$ cat src/rtl/ahb_fir_pkg.sv
// ahb_fir_pkg: shared types and sizing for the FIR subsystem AHB-Lite fabric.
// Holds the master count, the master index width, and the HTRANS and arbiter state types.
package ahb_fir_pkg;

  localparam int NUM_M        = 2;
  localparam int M_ADDR_WIDTH = (NUM_M > 1) ? $clog2(NUM_M) : 1;

  typedef enum logic [1:0] {
    IDLE   = 2'd0,
    BUSY   = 2'd1,
    NONSEQ = 2'd2,
    SEQ    = 2'd3
  } htrans_t;

  typedef enum logic {
    PARK  = 1'b0,
    OWNED = 1'b1
  } arb_state_t;

endpackage

$ cat src/rtl/ahb_arbiter_rr_pick.sv
// rr_pick: combinational round-robin priority picker.
// Ports: req (request vector), start (first index searched), idx (winner), valid (any request).
module rr_pick #(
  parameter int N = 2,
  parameter int W = 1
) (
  input  logic [N-1:0] req,
  input  logic [W-1:0] start,
  output logic [W-1:0] idx,
  output logic         valid
);

  int k;

  always_comb begin
    idx   = '0;
    valid = 1'b0;
    k     = 0;
    for (int i = 0; i < N; i++) begin
      k = int'(start) + i;
      if (k >= N) k = k - N;
      if (!valid && req[k]) begin
        valid = 1'b1;
        idx   = W'(k);
      end
    end
  end

endmodule

$ cat src/rtl/ahb_arbiter.sv
// ahb_arbiter: round-robin AHB-Lite arbiter with lock, parking and data-phase owner tracking.
// Ports: clk, rst_n (sync, active low), hbusreq, hlock, htrans_m, hready in;
//        hgrant, hmaster, hmaster_data, hmastlock out. Macro ARB_TIMEOUT_EN adds a hold limit.
module ahb_arbiter #(
  parameter int NUM_M          = ahb_fir_pkg::NUM_M,
  parameter int M_ADDR_WIDTH   = (NUM_M > 1) ? $clog2(NUM_M) : 1,
  parameter int DEFAULT_MASTER = 0,
  parameter int MAX_HOLD       = 16
) (
  input  logic                         clk,
  input  logic                         rst_n,
  input  logic [NUM_M-1:0]             hbusreq,
  input  logic [NUM_M-1:0]             hlock,
  input  logic [NUM_M-1:0][1:0]        htrans_m,
  input  logic                         hready,
  output logic [NUM_M-1:0]             hgrant,
  output logic [M_ADDR_WIDTH-1:0]      hmaster,
  output logic [M_ADDR_WIDTH-1:0]      hmaster_data,
  output logic                         hmastlock
);

  import ahb_fir_pkg::*;

  localparam logic [M_ADDR_WIDTH-1:0] DEF =
    M_ADDR_WIDTH'(DEFAULT_MASTER);

  arb_state_t              state_q, state_d;
  logic [M_ADDR_WIDTH-1:0] mst_q, mst_d;
  logic [M_ADDR_WIDTH-1:0] dmst_q, dmst_d;
  logic [NUM_M-1:0]        gnt_q, gnt_d;
  logic                    lock_q, lock_d;

  logic [M_ADDR_WIDTH-1:0] start;
  logic [M_ADDR_WIDTH-1:0] win;
  logic                    win_vld;
  logic                    own_req;
  logic                    own_lock;
  logic                    expire;
  logic                    arb;

  // Search begins just past the owner so the owner is always tried last.
  always_comb begin
    if (int'(mst_q) + 1 >= NUM_M) start = '0;
    else                          start = mst_q + 1'b1;
  end

  rr_pick #(
    .N (NUM_M),
    .W (M_ADDR_WIDTH)
  ) u_pick (
    .req   (hbusreq),
    .start (start),
    .idx   (win),
    .valid (win_vld)
  );

  assign own_req  = hbusreq[mst_q];
  assign own_lock = own_req & hlock[mst_q];

`ifdef ARB_TIMEOUT_EN
  localparam int HW = $clog2(MAX_HOLD + 1) + 1;

  logic [HW-1:0]    hold_q, hold_d;
  logic [NUM_M-1:0] others;
  htrans_t          own_tr;

  assign others = hbusreq & ~(NUM_M'(1) << mst_q);
  assign own_tr = htrans_t'(htrans_m[mst_q]);

  // Preempt only on a transfer boundary and never inside a locked sequence.
  assign expire = (state_q == OWNED)
               && (int'(hold_q) >= MAX_HOLD - 1)
               && (|others)
               && ((own_tr == IDLE) || (own_tr == NONSEQ))
               && !hlock[mst_q];

  always_comb begin
    hold_d = hold_q;
    if (hready) begin
      if (state_d == PARK || mst_d != mst_q || state_q == PARK)
        hold_d = '0;
      else if (hold_q != '1)
        hold_d = hold_q + 1'b1;
    end
  end

  always_ff @(posedge clk) begin
    if (!rst_n) hold_q <= '0;
    else        hold_q <= hold_d;
  end
`else
  logic unused_cfg;

  assign expire     = 1'b0;
  assign unused_cfg = ^{htrans_m, 32'(MAX_HOLD)};
`endif

  assign arb = hready && !own_lock
            && (!own_req || state_q == PARK || expire);

  always_comb begin
    state_d = state_q;
    mst_d   = mst_q;
    dmst_d  = dmst_q;
    gnt_d   = gnt_q;
    lock_d  = lock_q;
    if (hready) begin
      if (arb) begin
        unique case (1'b1)
          win_vld: begin
            state_d = OWNED;
            mst_d   = win;
          end
          default: begin
            state_d = PARK;
            mst_d   = DEF;
          end
        endcase
      end
      gnt_d  = NUM_M'(1) << mst_d;
      dmst_d = mst_q;
      lock_d = hlock[mst_d];
    end
  end

  always_ff @(posedge clk) begin
    if (!rst_n) begin
      state_q <= PARK;
      mst_q   <= DEF;
      dmst_q  <= DEF;
      gnt_q   <= NUM_M'(1) << DEF;
      lock_q  <= 1'b0;
    end else begin
      state_q <= state_d;
      mst_q   <= mst_d;
      dmst_q  <= dmst_d;
      gnt_q   <= gnt_d;
      lock_q  <= lock_d;
    end
  end

  assign hgrant       = gnt_q;
  assign hmaster      = mst_q;
  assign hmaster_data = dmst_q;
  assign hmastlock    = lock_q;

endmodule

$ cat config.mk
export PLATFORM = ihp-sg13g2
export DESIGN_NAME = ahb_arbiter
export DESIGN_NICKNAME = d
export VERILOG_FILES = /design/src/rtl/ahb_fir_pkg.sv /design/src/rtl/ahb_arbiter_rr_pick.sv /design/src/rtl/ahb_arbiter.sv
export SDC_FILE = /design/constraint.sdc
export NUM_CORES = 1
export LEC_CHECK = 0
export ABC_AREA = 1
export BUFFER_PORTS_ARGS = -buffer_cell sg13g2_buf_2
export CAP_MARGIN = 20
export CORE_AREA = 18 18 81 84
export CTS_BUF_LIST = sg13g2_buf_16
export DETAILED_ROUTE_END_ITERATION = 7
export DIE_AREA = 0 0 99 102
export GPL_TIMING_DRIVEN = 0
export PLACE_DENSITY_LB_ADDON = 0.3
export SYNTH_ARGS = -nofsm -noshare
export SYNTH_HDL_FRONTEND = slang
export SYNTH_SLANG_ARGS = --single-unit
$ cat constraint.sdc
create_clock -name clk -period 0.8 [get_ports clk]
set_input_delay 0.04 -clock clk [delete_from_list [all_inputs] [get_ports clk]]
set_output_delay 0.04 -clock clk [all_outputs]
set_load 0.05 [all_outputs]
==> results of run 1 <==
-- power by group --
part | switching [mW] | total, mW | internal, mW
sequential | 0.00679 | 0.363 | 0.356
combinational | 0.0645 | 0.104 | 0.0396
clock | 0.118 | 0.665 | 0.547
total | 0.189 | 1.13 | 0.943
-- state kept, by name, summed over array words and instances, names as in the netlist --
name          count
hmastlock         1
hmaster           1
hmaster_data      1
state_q           1
hgrant            1
-- path summary, 6_finish.rpt --
check	to	start	cells after the start	slack, ps
hold / removal	hmaster_data	rst_n	3	80
hold reg to reg	hmaster_data	hmaster_data	2	310
setup / recovery	hmastlock	state_q	6	-30
setup reg to reg	hmastlock	state_q	6	-30
-- routing by layer --
metal,wire [um],part of all wire (%),global-route usage [%]
Metal2,497,45,2.82
Metal3,616,55,3.86
Metal5,0,0,0
Metal4,0,0,0
-- tightest hold or removal path, cell delays in order --
cell     delay [ps]
buf_2            60
o21ai_1          40
a21oi_1          30
-- Yosys cell counts, drive strengths merged --
master  number
o21ai        4
nor2b        3
buf          1
nand2        5
nand3        2
tiehi        1
inv          6
nor2         4
a21oi        7
dfrbpq       5
-- final cells by class --
cell class / instances / area (um2) / area share [%]
repair buffers: 16 / 136 / 16.1
inverters: 6 / 34.5 / 4.09
multi-input cells: 25 / 240 / 28.4
clock buffers: 3 / 136 / 16.1
plain buffers: 1 / 7.26 / 0.860
tie cells: 5 / 36.3 / 4.30
flip-flops and latches: 5 / 249 / 29.5
clock inverters: 1 / 5.44 / 0.645
-- stage by stage --
| step | total power [mW] | utilization, % |
|---|---|---|
| CTS | 1.14 | 20.8 |
| detailed placement | 0.458 | 16.3 |
| global route | 1.17 | 21.0 |
| floorplan | 0.425 | - |
| global placement | 0.458 | 16.3 |
| finish | 1.13 | 21.0 |
-- what timing repair did --
action / in CTS / in global routing
setup buffers: 5 / 0
pin swaps: 1 / 2
gates resized for setup: 1 / 3
endpoints found under the setup margin: 1 / 3
-- logic make-up after synthesis --
| family | Yosys count | synth area share [%] |
|---|---|---|
| flip-flops | 5 | 46.9 |
| other | 1 | 1.39 |
| buffers and inverters | 7 | 7.99 |
| AO/OA/AOI/OAI | 11 | 19.1 |
| AND/OR/NAND/NOR | 14 | 24.7 |
==> flow_summary.toml, run 1 <==
[die]
die_area_um2 = 10100
num_tap_cells = 0
die_h_um = 102
die_w_um = 99
core_area_um2 = 4010
start_util_pct = 13.0
design.portCount = 16
floorplan.rows = 17

[route]
totalWireLength_um = 1110
firstDrtPassIters = 3
post_drt_wl_per_cell_um = 18.0
ant_nets = 0
drtIter0Drc = 31
drc = 0
routed_via_density = 4.74
route.vias.total = 294

[synth]
synthCells = 38
synth_top_cell_area_share_pct = 46.9
yosys.cell_types.count = 14
ys.warnings.count = 1
syn-cell-area_um2 = 523
yosys_register_bits = 5
synth_seq_area_share_pct = 46.9
syn_avg_cell_area_um2 = 13.8
ys_top_cells_by_area = "dfrbpq_1 47%, a21oi_1 12%, o21ai_1 6.9%"
synth_top_cell_by_area = "dfrbpq_1"

[cells_and_area]
area_growth_syn_to_layout_pct = 61.5
drive_gt1_share_pct = 40.3
num_antenna_cells = 0
finalInstanceArea_um2 = 844
final_common_cell = "buf_2"
fill_cells = 297
layout.cells.most_common_list = "11 x buf_2, 7 x a21oi_1, 6 x inv_1, 6 x buf_1, 5 x tiehi"
instances_no_fill = 62
finish.net_count = 74

[global_route]
grt_usage_pct = 1.71
largest_net_degree_at_the_start_of_global_routing = 6
leftover_overflow_at_the_end_of_global_routing = 0
antenna_found_initial = 0
via_count_of_the_first_global_routing_pass = 318
wire_length_of_the_first_global_routing_pass_um = 1710

[pwr]
ir_worst_vdd_v = 0.0101
leakage_nw = 202
power.density_cell_area_nw_per_um2 = 1340

[setup_path]
timing.critical_path.cells = "nor2_2 -> nor2_2 -> o21ai_1 -> nand3_1 -> nor2b_2 -> nor2b_1"
cp.arrival_ps = 820
worstSetupPathType = "register to register"
crit_top_cell = "nor2_2"
cpMaxStageDelayCell = "dfrbpq_2"
data_required_time_of_the_critical_path_ps = 790
crit_path_leading_delay_family = "simple AND/OR/NAND/NOR gates"
timing.critical_path.buf_inv = 0
highest_cell_delay_on_the_worst_timing_path_ps = 190
worstSetupEndpointType = "register"
worst-path-max-fanout = 3
timing.critical_path.from_type = "register"

[sta]
timing.final.ws_setup_ps = -29.2
drv_fanout = 0
worst_slew_pin_slew_ps = 179
clock.fmax_mhz = 1210
final_min_period_over_clock_period_pct = 104
slew_headroom_pct = 92.9
final_hold_viol_count = 0
report.final.setup_viol = 2
hold_slack_ps = 83.7
rsz_0062_raised_after_global_routing = "yes"
sum_of_negative_setup_slack_ps = -35.1
final.min_clock_period_ps = 829
finalMaxSlewViolations = 0
finalClockSkew_ps = 0.557

[placement]
place.detailed.instances = 53
dpl_ws_ps = -49.4
placed_wire_length_estimate_um = 887
placed_cell_area_um2 = 653
place_congestion = 0.485
io_buffers = 11

[cts]
cts.root.buffer_cell = "buf_16"
tritoncts.num_buffers = 3
clk_path_buf_depth = 2
cts_max_level = 1
cts.reportedPaths.clkPinSlew_ps = 20
worstSkewPairLatency_ps = 120
cts_hold_buffers = 0
sink_count_of_the_clock_tree = 5
tritoncts = "done"

[status]
failing_checks = "setup timing"
status = "finished with violations"

[flow_run]
timing.max_cap.violations = 0

[min_path]
hold_class = "input port to register"
Note: power is estimated with default switching activity, not from simulation.
==> inputs of run 2 (changes only) <==
==> constraint.sdc (replaced) <==
create_clock -name clk -period 0.9 [get_ports clk]
set_input_delay 0.045 -clock clk [delete_from_list [all_inputs] [get_ports clk]]
set_output_delay 0.045 -clock clk [all_outputs]
set_load 0.05 [all_outputs]
==> flow_summary.toml, run 2 (synthesis gave the netlist of run 1 again) <==
[status]
status = "completed"

[cts]
cts.reportedPaths.clkPinSlew_ps = 20
sink_count_of_the_clock_tree = 5
tritoncts.num_buffers = 3
cts.root.buffer_cell = "buf_16"
cts_max_level = 1
worstSkewPairLatency_ps = 120
clk_path_buf_depth = 2
tritoncts = "done"

[pwr]
ir_worst_vdd_v = 0.00873
leakage_nw = 204
power.density_cell_area_nw_per_um2 = 1210

[die]
die_area_um2 = 10100
die_h_um = 102
core_area_um2 = 4010
start_util_pct = 13.0
num_tap_cells = 0
design.portCount = 16
floorplan.rows = 17
die_w_um = 99

[min_path]
hold_class = "input port to register"
worst_hold_path.num_cells = 3

[global_route]
leftover_overflow_at_the_end_of_global_routing = 0
via_count_of_the_first_global_routing_pass = 301
grt_usage_pct = 1.66
antenna_found_initial = 0
wire_length_of_the_first_global_routing_pass_um = 1650
largest_net_degree_at_the_start_of_global_routing = 8

[placement]
io_buffers = 11
dpl_ws_ps = 58.0
place_congestion = 0.485

[cells_and_area]
finish.utilization_pct = 20.8
final_common_cell = "buf_2"
finish.net_count = 73
area_growth_syn_to_layout_pct = 59.4
layout.cells.most_common_list = "11 x buf_2, 7 x a21oi_1, 6 x inv_1"
num_antenna_cells = 0
drive_gt1_share_pct = 39.3

[setup_path]
timing.critical_path.from_type = "register"
worst-path-max-fanout = 5
cp.arrival_ps = 860
worstRegToRegCells = 9
worstSetupPathType = "register to register"
worstSetupEndpointType = "register"
ff2ff_setup_slack_ps = 40
data_required_time_of_the_critical_path_ps = 890

[sta]
report.final.setup_viol = 0
final_hold_viol_count = 0
timing.final.ws_setup_ps = 38.4
finalMaxSlewViolations = 0
worst_slew_pin_slew_ps = 169
finalClockSkew_ps = 0.511
rsz_0062_raised_after_global_routing = "yes"
final.min_clock_period_ps = 862
clock.fmax_mhz = 1160
slew_headroom_pct = 93.3
drv_fanout = 0
final_min_period_over_clock_period_pct = 95.7

[route]
post_drt_wl_per_cell_um = 18.0
drc = 0
ant_nets = 0
drtIter0Drc = 28
route.vias.total = 287
totalWireLength_um = 1100
routed_via_density = 4.70
firstDrtPassIters = 4

[flow_run]
timing.max_cap.violations = 0
run 2: power by group:
group | switching, mW | internal [mW]
combinational | 0.0560 | 0.0331
clock | 0.106 | 0.487
sequential | 0.00648 | 0.317
run 2: area by class of cell:
type | instances | area, um2
Clock inverter | 1 | 5.44
Tie cell | 5 | 36.3
Fill cell | 294 | 3180
Clock buffer | 3 | 136
Sequential cell | 5 | 249
Timing Repair Buffer | 15 | 129
Buffer | 1 | 7.26
Multi-Input combinational cell | 25 | 236
Inverter | 6 | 34.5
run 2: per-layer routing:
| metal | vias to the layer above | global-route usage (%) | wire, um |
|---|---|---|---|
| Metal5 | - | 0 | 0 |
| Metal4 | 0 | 0 | 0 |
| Metal3 | 0 | 3.72 | 611 |
| Metal2 | 121 | 2.77 | 486 |
| Metal1 | 166 | - | - |
run 2: worst paths after layout:
check               start           end
min                 rst_n  hmaster_data
max reg2reg       hmaster     hmastlock
min reg2reg  hmaster_data  hmaster_data
max               hmaster     hmastlock
run 2: worst max-delay path, cell delays in order (launching register included):
cell,delay (ps)
dfrbpq_2,200
nand2_2,40
nor2_2,40
nor2b_2,60
nand3_1,160
nand2_2,70
nand2_2,50
nand2_1,30
nor2b_1,30
nor2b_1,50
run 2: through the flow:
stage | total power, mW | hold WS [ps] | area (um2) | std cells | TNS [ps]
2_1_floorplan | 0.378 | 116 | 553 | 42 | 0
3_3_place_gp | 0.407 | 210 | 653 | 53 | 0
3_5_place_dp | 0.407 | 211 | 653 | 53 | 0
4_1_cts | 1.01 | 89.2 | 795 | 57 | 0
5_1_grt | 1.03 | 106 | 833 | 61 | -55.2
6_report | 1.00 | 92.4 | 833 | 61 | 0
run 2: what timing repair did:
item / in CTS / in global routing
endpoints found under the setup margin: 0 / 1
gates resized for setup: 0 / 3
setup buffers: 0 / 4
hold buffers: 0 / 0
==> inputs of run 3 (changes only) <==
--- a/config.mk
+++ b/config.mk
@@ -5,13 +5,12 @@
 export SDC_FILE = /design/constraint.sdc
 export NUM_CORES = 1
 export LEC_CHECK = 0
-export ABC_AREA = 1
 export BUFFER_PORTS_ARGS = -buffer_cell sg13g2_buf_2
 export CAP_MARGIN = 20
-export CORE_AREA = 18 18 81 84
+export CORE_AREA = 22 22 85 88
 export CTS_BUF_LIST = sg13g2_buf_16
 export DETAILED_ROUTE_END_ITERATION = 7
-export DIE_AREA = 0 0 99 102
+export DIE_AREA = 0 0 107 110
 export GPL_TIMING_DRIVEN = 0
 export PLACE_DENSITY_LB_ADDON = 0.3
 export SYNTH_ARGS = -nofsm -noshare
==> flow_summary.toml, run 3 <==
[status]
status = "completed"

[pwr]
leakage_nw = 207
switching_share_pct = 16.3
power.density_cell_area_nw_per_um2 = 1280
power_frac_clock_pct = 59.5
combPwrFrac_pct = 8.0
cellInternalPower_uw = 832
ir_worst_vdd_v = 0.00614
total_power_uw = 993
total_switching_power_uw = 162
power_frac_seq_pct = 32.5

[synth]
syn-cell-area_um2 = 504
yosys.cell_types.count = 14
synth_simple_gate_area_share_pct = 22.7
synth_top_cell_area_share_pct = 48.6
yosys_register_bits = 5
synth_comb_area_leader = "simple AND/OR/NAND/NOR gates"
synthCells = 34
ys_top_cells_by_area = "dfrbpq_1 49%, nand2b_1 7.2%, nand3_1 7.2%"
synth-compound-area-share_pct = 21.6
synthMostInstantiatedCell = "dfrbpq_1"
ys.warnings.count = 1
syn_avg_cell_area_um2 = 14.8
netlist_top_cells_count = "5 x dfrbpq_1, 4 x inv_1, 4 x nand2b_1, 4 x nand3_1, 4 x o21ai_1"
synth_seq_area_share_pct = 48.6
yosys-mux-area-fraction_pct = 0
post_synth_xor_area_fraction_pct = 0
synth_ff_type = "dfrbpq_1"
synth_top_cell_by_area = "dfrbpq_1"

[setup_path]
r2r_end = "state_q"
crit_top_cell = "o21ai_1"
ff2ff_setup_slack_ps = 80
worstRegToRegCells = 4
cpMaxStageDelayCell = "dfrbpq_2"
worstSetupPathDepth = 4
timing.critical_path.cells = "o21ai_1 -> o21ai_1 -> nand2b_1 -> a221oi_1"
data_required_time_of_the_critical_path_ps = 880
timing.rr.start = "state_q"
cp.arrival_ps = 800
worstSetupEndpointType = "register"
crit_path_leading_delay_family = "compound AO/OA/AOI/OAI gates"
worst-path-max-fanout = 4
worstSetupPathType = "register to register"
timing.critical_path.from_type = "register"
timing.critical_path.buf_inv = 0
highest_cell_delay_on_the_worst_timing_path_ps = 190

[die]
die_area_um2 = 11800
die_w_um = 107
floorplan.rows = 17
core_area_um2 = 4040
design.portCount = 16
start_util_pct = 12.5
num_tap_cells = 0
die_h_um = 110

[sta]
final_min_period_over_clock_period_pct = 90.9
finalMaxSlewViolations = 0
slew_headroom_pct = 94.2
final_hold_viol_count = 0
finalClockSkew_ps = 0.400
report.final.setup_viol = 0
rsz_0062_raised_after_global_routing = "no"
final.min_clock_period_ps = 818
worst_slew_pin_slew_ps = 146
drv_fanout = 0
sum_of_negative_setup_slack_ps = 0
clock.fmax_mhz = 1220

[placement]
io_buffers = 11
place_congestion = 0.476
placed_wire_length_estimate_um = 992

[global_route]
grt_use_metal4_pct = 0
globalRoute.busiestLayer = "Metal3"
grt_usage_pct = 1.52
via_count_of_the_first_global_routing_pass = 295
wire_length_of_the_first_global_routing_pass_um = 1870
metal2_grt_util_pct = 2.98
antenna_found_initial = 0
metal3_usage_pct = 3.06
leftover_overflow_at_the_end_of_global_routing = 0
largest_net_degree_at_the_start_of_global_routing = 9

[min_path]
worst_hold_path.num_cells = 2
timing.hold.worst.start = "rst_n"
hold_class = "input port to register"
whs_endpoint = "hgrant[0]"

[cts]
cts.root.buffer_cell = "buf_16"
cts.reportedPaths.clkPinSlew_ps = 20
tritoncts.num_buffers = 3
cts_hold_buffers = 0
postCtsSetupBuffers = 0
worstSkewPairLatency_ps = 120
ctsResizeCount = 0
sink_count_of_the_clock_tree = 5
tritoncts = "done"
cts_max_level = 1
clk_path_buf_depth = 2

[cells_and_area]
drive_gt1_share_pct = 30.2
final_common_cell = "buf_2"
num_antenna_cells = 0
layout.cells.most_common_list = "11 x buf_2, 5 x inv_1, 5 x tiehi"
finish.net_count = 65
area_growth_syn_to_layout_pct = 54.3

[route]
route.vias.total = 276
routed_via_density = 5.21
post_drt_wl_per_cell_um = 23.2
totalWireLength_um = 1230
drc = 0
drtIter0Drc = 13
ant_nets = 0
firstDrtPassIters = 4

[flow_run]
timing.max_cap.violations = 0
-- run 3: cell types whose count changed after synthesis, sizes merged, moves of 3 or more --
cell    change
nor2        -3
a21oi       -5
nand2b      +4
nand2       -4
-- run 3: layer usage --
layer | wire length (um) | up-vias | share of wire, %
Metal1 | - | 154 | -
Metal2 | 536 | 122 | 44
Metal3 | 692 | 0 | 56
Metal4 | 0 | 0 | 0
Metal5 | 0 | - | 0
-- run 3: final cells by class --
cell class / instances / area (um2)
Multi-Input combinational cell: 23 / 223
Fill cell: 303 / 3260
Clock buffer: 3 / 136
Clock inverter: 1 / 5.44
Timing Repair Buffer: 11 / 99.8
Inverter: 4 / 21.8
Buffer: 1 / 7.26
Sequential cell: 5 / 249
Tie cell: 5 / 36.3
-- run 3: stage by stage --
step           cells  utilization [%]  hold WS [ps]  setup slack, ps  cell area [um2]
2_1_floorplan     38                -           126             29.4              533
3_3_place_gp      49             15.7           206             68.7              633
3_5_place_dp      49             15.7           207             58.8              633
4_1_cts           53             19.2          86.1             62.1              775
5_1_grt           53             19.3           102            0.342              778
6_report          53             19.3          88.7             81.8              778
-- run 3: worst max-delay path by stage --
stage                     end     from
floorplan           hmastlock  hmaster
global placement      state_q  state_q
detailed placement  hmastlock  hmaster
CTS                 hmastlock  hmaster
global route        hmastlock  hmaster
finish                state_q  state_q
-- run 3: cell families after synthesis --
| group | count (synthesis) |
|---|---|
| other | 1 |
| buffers and inverters | 5 |
| AO/OA/AOI/OAI | 10 |
| AND/OR/NAND/NOR | 13 |
| flip-flops | 5 |
-- run 3: worst register-to-register path: stages (launching register included) --
cell and delay (ps):
dfrbpq_2 190, o21ai_1 120, o21ai_1 120, nand2b_1 100, a221oi_1 140
-- run 3: power groups by stage --
stage / combinational (mW) / clock, mW / sequential, mW
global placement: 0.0790 / 0 / 0.323
finish: 0.0794 / 0.591 / 0.323
CTS: 0.0797 / 0.597 / 0.321
floorplan: 0.0320 / 0 / 0.337
detailed placement: 0.0799 / 0 / 0.323
global route: 0.0882 / 0.610 / 0.325
